--- config.mk ---
export PLATFORM = ihp-sg13g2
export DESIGN_NAME = add_serial_issuer
export DESIGN_NICKNAME = d
export VERILOG_FILES = /design/src/rtl/add_serial_pkg.sv /design/src/rtl/add_issue_fifo.sv /design/src/rtl/add_serial_issuer.sv
export SDC_FILE = /design/constraint.sdc
export NUM_CORES = 1
export LEC_CHECK = 0
export BUFFER_PORTS_ARGS = -buffer_cell sg13g2_buf_2
export CAP_MARGIN = 20
export CORE_UTILIZATION = 42
export CTS_CLUSTER_DIAMETER = 30
export CTS_CLUSTER_SIZE = 6
export DETAILED_ROUTE_END_ITERATION = 7
export SLEW_MARGIN = 20
export SYNTH_ARGS = -nofsm -noshare
export SYNTH_HDL_FRONTEND = slang
export SYNTH_SLANG_ARGS = --single-unit
--- constraint.sdc ---
create_clock -name clk -period 2.2 [get_ports clk]
set_input_delay 0.22 -clock clk [delete_from_list [all_inputs] [get_ports clk]]
set_output_delay 0.22 -clock clk [all_outputs]
set_load 0.005 [all_outputs]
--- src/rtl/add_serial_pkg.sv ---
// Shared definitions for the serial adder and its issue stage: FSM state
// encoding and the default datapath width.
package add_serial_pkg;

    localparam int ADD_WIDTH = 8;

    typedef enum logic [1:0] {
        S_IDLE  = 2'd0,
        S_ISSUE = 2'd1,
        S_WAIT  = 2'd2,
        S_HOLD  = 2'd3
    } state_t;

endpackage

--- src/rtl/add_issue_fifo.sv ---
// Operand FIFO for the serial-adder issue stage; pointers carry one extra
// wrap bit so full and empty are distinguishable without a counter.
module add_issue_fifo #(
    parameter int WIDTH = 16,
    parameter int DEPTH = 4
) (
    input  logic             clk,
    input  logic             rst,
    input  logic             push,
    input  logic             pop,
    input  logic [WIDTH-1:0] din,
    output logic             full,
    output logic             empty,
    output logic [WIDTH-1:0] head
);

    localparam int PW = $clog2(DEPTH);

    logic [PW:0]      wr_ptr_r;
    logic [PW:0]      rd_ptr_r;
    logic [WIDTH-1:0] mem_r [DEPTH];
    logic             push_ok_s;
    logic             pop_ok_s;

    assign empty     = (wr_ptr_r == rd_ptr_r);
    assign full      = (wr_ptr_r[PW] != rd_ptr_r[PW]) &&
                       (wr_ptr_r[PW-1:0] == rd_ptr_r[PW-1:0]);
    assign push_ok_s = push && !full;
    assign pop_ok_s  = pop && !empty;
    assign head      = mem_r[rd_ptr_r[PW-1:0]];

    // Pointer update; both may move in the same cycle.
    always_ff @(posedge clk or posedge rst) begin
        if (rst) begin
            wr_ptr_r <= '0;
            rd_ptr_r <= '0;
        end else begin
            if (push_ok_s) begin
                wr_ptr_r <= wr_ptr_r + (PW+1)'(1);
            end
            if (pop_ok_s) begin
                rd_ptr_r <= rd_ptr_r + (PW+1)'(1);
            end
        end
    end

    // Storage write; contents need no reset because the pointers gate every read.
    always_ff @(posedge clk) begin
        if (push_ok_s) begin
            mem_r[wr_ptr_r[PW-1:0]] <= din;
        end
    end

endmodule

--- src/rtl/add_serial_issuer.sv ---
// Issue/capture stage around the serial adder: queues operand pairs, issues one
// adder op at a time, captures the result after LATENCY cycles.
// Optional statistics ports are enabled with ADD_ISSUE_STATS_EN.
module add_serial_issuer
    import add_serial_pkg::*;
#(
    parameter int WIDTH   = ADD_WIDTH,
    parameter int DEPTH   = 4,
    parameter int LATENCY = 12
) (
    input  logic             clk,
    input  logic             rst,
    input  logic             in_valid,
    output logic             in_ready,
    input  logic [WIDTH-1:0] in_a,
    input  logic [WIDTH-1:0] in_b,
    output logic [WIDTH-1:0] add_a,
    output logic [WIDTH-1:0] add_b,
    output logic             add_en,
    input  logic [WIDTH-1:0] add_out,
    output logic             res_valid,
    input  logic             res_ready,
    output logic [WIDTH-1:0] res_data,
    output logic             busy
`ifdef ADD_ISSUE_STATS_EN
    ,
    output logic [15:0]      op_count,
    output logic             drop_err
`endif
);

    localparam logic [7:0] WAIT_LOAD = 8'(LATENCY - 1);

    state_t               state_r;
    state_t               state_nxt_s;
    logic [7:0]           cnt_r;
    logic                 fifo_full_s;
    logic                 fifo_empty_s;
    logic [2*WIDTH-1:0]   fifo_head_s;
    logic                 push_s;
    logic                 pop_s;

    assign in_ready = !fifo_full_s;
    assign push_s   = in_valid && !fifo_full_s;
    assign pop_s    = (state_r == S_IDLE) && !fifo_empty_s;

    add_issue_fifo #(
        .WIDTH (2*WIDTH),
        .DEPTH (DEPTH)
    ) u_fifo (
        .clk   (clk),
        .rst   (rst),
        .push  (push_s),
        .pop   (pop_s),
        .din   ({in_a, in_b}),
        .full  (fifo_full_s),
        .empty (fifo_empty_s),
        .head  (fifo_head_s)
    );

    // FSM state register.
    always_ff @(posedge clk or posedge rst) begin
        if (rst) begin
            state_r <= S_IDLE;
        end else begin
            state_r <= state_nxt_s;
        end
    end

    // Next-state decode.
    always_comb begin
        state_nxt_s = state_r;
        case (state_r)
            S_IDLE: begin
                if (!fifo_empty_s) state_nxt_s = S_ISSUE;
                else               state_nxt_s = S_IDLE;
            end
            S_ISSUE: state_nxt_s = S_WAIT;
            S_WAIT: begin
                if (cnt_r == 8'd0) state_nxt_s = S_HOLD;
                else               state_nxt_s = S_WAIT;
            end
            S_HOLD: begin
                if (res_ready) state_nxt_s = S_IDLE;
                else           state_nxt_s = S_HOLD;
            end
            default: state_nxt_s = S_IDLE;
        endcase
    end

    // Registered outputs: en/busy come from the next state so they line up
    // with the state register and stay glitch-free toward the adder.
    always_ff @(posedge clk or posedge rst) begin
        if (rst) begin
            add_a     <= '0;
            add_b     <= '0;
            add_en    <= 1'b0;
            busy      <= 1'b0;
            cnt_r     <= 8'd0;
            res_valid <= 1'b0;
            res_data  <= '0;
        end else begin
            add_en <= (state_nxt_s == S_ISSUE);
            busy   <= (state_nxt_s != S_IDLE);
            if (pop_s) begin
                {add_a, add_b} <= fifo_head_s;
            end
            if (state_r == S_ISSUE) begin
                cnt_r <= WAIT_LOAD;
            end else if ((state_r == S_WAIT) && (cnt_r != 8'd0)) begin
                cnt_r <= cnt_r - 8'd1;
            end
            if ((state_r == S_WAIT) && (cnt_r == 8'd0)) begin
                res_valid <= 1'b1;
                res_data  <= add_out;
            end else if ((state_r == S_HOLD) && res_ready) begin
                res_valid <= 1'b0;
            end
        end
    end

`ifdef ADD_ISSUE_STATS_EN
    // Result-handshake counter and sticky overflow flag.
    always_ff @(posedge clk or posedge rst) begin
        if (rst) begin
            op_count <= 16'd0;
            drop_err <= 1'b0;
        end else begin
            if (res_valid && res_ready) begin
                op_count <= op_count + 16'd1;
            end
            if (in_valid && !in_ready) begin
                drop_err <= 1'b1;
            end
        end
    end
`endif

endmodule

==> impl_metrics.csv <==
group,metric,value,unit
placed_design,dp_hpwl,10100,um
placed_design,io_buffer_count,55,
synthesis,yosys-top-cells-area,"dfrbpq_1, mux2_1, mux4_1",
cts,path_clk_slew,0.03,ns
critical_path,cp.buffers_inverters,1,
sta,whs,0.117,ns
synthesis,synthCells,308,
die,dieArea,0.0321,mm^2
pwr,max-vdd-ir-drop,6000,uV
pwr,finalPower,7.96,mW
synthesis,yosysSeqAreaShare,60.2,%
die,floorplan.initialDensity,43.4,%
die,die_h,179,um
grt,grt_pass1_vias,3040,
synthesis,synth_area_per_cell,28.3,um^2
finish,nNetsFinal,479,
cts,cts_tree,"built",
placed_design,globalplace.congestion,0.469,
pwr,leakagePower,691,nW
sta,skew,0.00238,ns
die,row_count,37,
grt,grt_pass1_wl,20800,um
finish,drive_gt1_share,16.3,%
die,io_pins,56,
routing,drt_iter0_markers,75,
critical_path,path_cells,"xnor2_1, nand3b_1, and4_1, buf_1, mux2_1",
synthesis,yosys-top-cells-count,"dfrbpq_1, mux2_1, mux4_1",
cts,numCtsBuffers,17,
critical_path,cp_slowest_cell,"dfrbpq_1",
placed_design,dp_slack,0.718,ns
cts,ctsLongestPathBuffers,2,
sta,rsz0062_at_grt,"false",
critical_path,cp.arrival,1.67,ns
sta,hold_viol_final,0,
synthesis,synth_most_common_cell,"dfrbpq_1",
grt,grtUsageTotal,5.88,%
routing,viasPerCell,5.87,
synthesis,ys_ff_latch,107,
sta,worstMarginPinSlew,0.358,ns
synthesis,synth_top_area_share,60.2,%
critical_path,crit_required,2.38,ns
synthesis,yosysUniqueCellTypes,30,
die,coreArea,0.0201,mm^2
synthesis,synth_largest_area_cell,"dfrbpq_1",
routing,wirelength,13200,um
finish,syn_to_final_growth,16.8,%
critical_path,r2r_slack,0.71,ns
sta,tns,0,ns
critical_path,worstPathMaxFanout,7,
cts,holdBufCountCts,0,
cts,postCtsSetupRepairBufs,0,
cts,root_buffer,"buf_8",
run_status,status,"finished with violations",
run_status,violations,"max-fanout violations",
cts,clock_sinks,107,
cts,h-tree-depth,4,
grt,grt_max_degree,17,
critical_path,max_stage_delay,0.29,ns
routing,drc_errors,0,
sta,drv_fanout,1,
critical_path,end_kind,"flip-flop",
routing,via_count,2664,
grt,grt.overflow.total,0,
synthesis,synthFlopType,"dfrbpq_1",
finish,diodes,0,
routing,dr.pass1.iters,4,
sta,setup_viol,0,
hold_path,hp-class,"input pin to flip-flop",
synthesis,netlist_area,0.00871,mm^2
sta,min_period,1.49,ns
cts,post_cts_resized,0,
die,die_w,179,um
critical_path,crit_path_start_kind,"flip-flop",
critical_path,cpLargestDelayFamily,"simple AND/OR/NAND/NOR gates",
grt,antenna_found_initial,0,
pwr,p_per_area,782,mW/mm^2
routing,ant_nets,0,
sta,maxSlewViolCount,0,
sta,slew_headroom,85.7,%
die,nWellTaps,0,
sta,period_share,67.7,%
job,drv_cap,0,
synthesis,synth_warnings,1,
critical_path,critical_path_class,"flip-flop to flip-flop",
cts,clk_latency,0.30,ns
routing,wl_per_cell,29.1,um
sta,worst_slack,0.710,ns
sta,timing.fmax,671,MHz
[registers in the layout (all words and copies together) (netlist names)]
| register | flops |
|---|---|
| add_en | 1 |
| u_fifo.mem_r | 64 |
| add_b | 8 |
| add_a | 8 |
| state_r | 2 |
| u_fifo.wr_ptr_r | 3 |
| cnt_r | 8 |
| res_valid | 1 |
| busy | 1 |
| u_fifo.rd_ptr_r | 3 |
| res_data | 8 |
[per-stage QoR]
stage,instance area (um^2),util (%),instances
2_1_floorplan,9170,-,371
3_3_place_gp,9400,46.8,432
3_5_place_dp,9400,46.8,432
4_1_cts,10200,50.7,454
5_1_grt,10200,50.7,454
6_report,10200,50.7,454
[placed cells by master (no fill, tap or decap), types with 3 or more instances in the layout]
cell        n
a21o_1      3
a21oi_1     4
and4_1      4
buf_1      24
buf_16     16
buf_2      55
dfrbpq_1  107
inv_1      11
mux2_1     89
mux4_1     16
nand2_1     5
nand2b_1    6
nand3_1    14
nand3b_1    3
nor2_1      4
nor2b_1     6
o21ai_1     3
tiehi      64
xnor2_1     8
[worst register-to-register path, delay by kind of cell, from the launching register on]
kind | cells | stage delay, ns
muxes | 1 | 0.18
buffers and inverters | 1 | 0.24
xor gates and xnor gates | 1 | 0.15
and+or+nand+nor | 2 | 0.52
DFF | 1 | 0.29
[final cells by class]
| type | count | area (um^2) |
|---|---|---|
| flip-flops and latches | 107 | 5240 |
| tie cells | 64 | 464 |
| multi-input cells | 176 | 2990 |
| fillers | 1067 | 9890 |
| clock inverters | 5 | 27.2 |
| clock buffers | 17 | 749 |
| repair buffers | 79 | 673 |
| inverters | 6 | 32.7 |
[report_power, final]
group	total (mW)	switching (mW)	internal [mW]
registers	4.31	0.356	3.95
clock network	1.65	0.551	1.09
logic	2.01	0.729	1.28
total	7.96	1.64	6.32
[path summary, 6_finish.rpt]
check	start	depth (start not counted)	end
worst max-delay path	u_fifo.rd_ptr_r[1]$_DFFE_PP0P_	5	u_fifo.mem_r[3][8]$_DFFE_PP_
worst min-delay path	add_out[6]	2	res_data[6]$_DFFE_PP0P_
worst max register to register	u_fifo.rd_ptr_r[1]$_DFFE_PP0P_	5	u_fifo.mem_r[3][8]$_DFFE_PP_
worst min register to register	u_fifo.wr_ptr_r[2]$_DFFE_PP0P_	1	u_fifo.wr_ptr_r[2]$_DFFE_PP0P_
max in group asynchronous	rst	4	state_r[1]$_DFF_PP0_
min in group asynchronous	rst	2	cnt_r[3]$_DFFE_PP0P_
[kinds of logic after synthesis]
family	Yosys count	share of synthesized area [%]
buffers and inverters	24	5.45
other	1	0.0833
and+or+nand+nor	51	6.00
muxes	105	25.5
AOI/OAI and AO/OA	11	1.29
xor gates and xnor gates	9	1.50
DFF	107	60.2
[per-layer routing]
| layer | up-vias | wire length, um | global-route usage (%) |
|---|---|---|---|
| Metal1 | 1448 | - | - |
| Metal2 | 1187 | 6790 | 14.0 |
| Metal3 | 29 | 6270 | 9.92 |
| Metal4 | 0 | 151 | 0.0563 |
| Metal5 | - | 0 | 0 |
(Power assumes the default switching activity.)
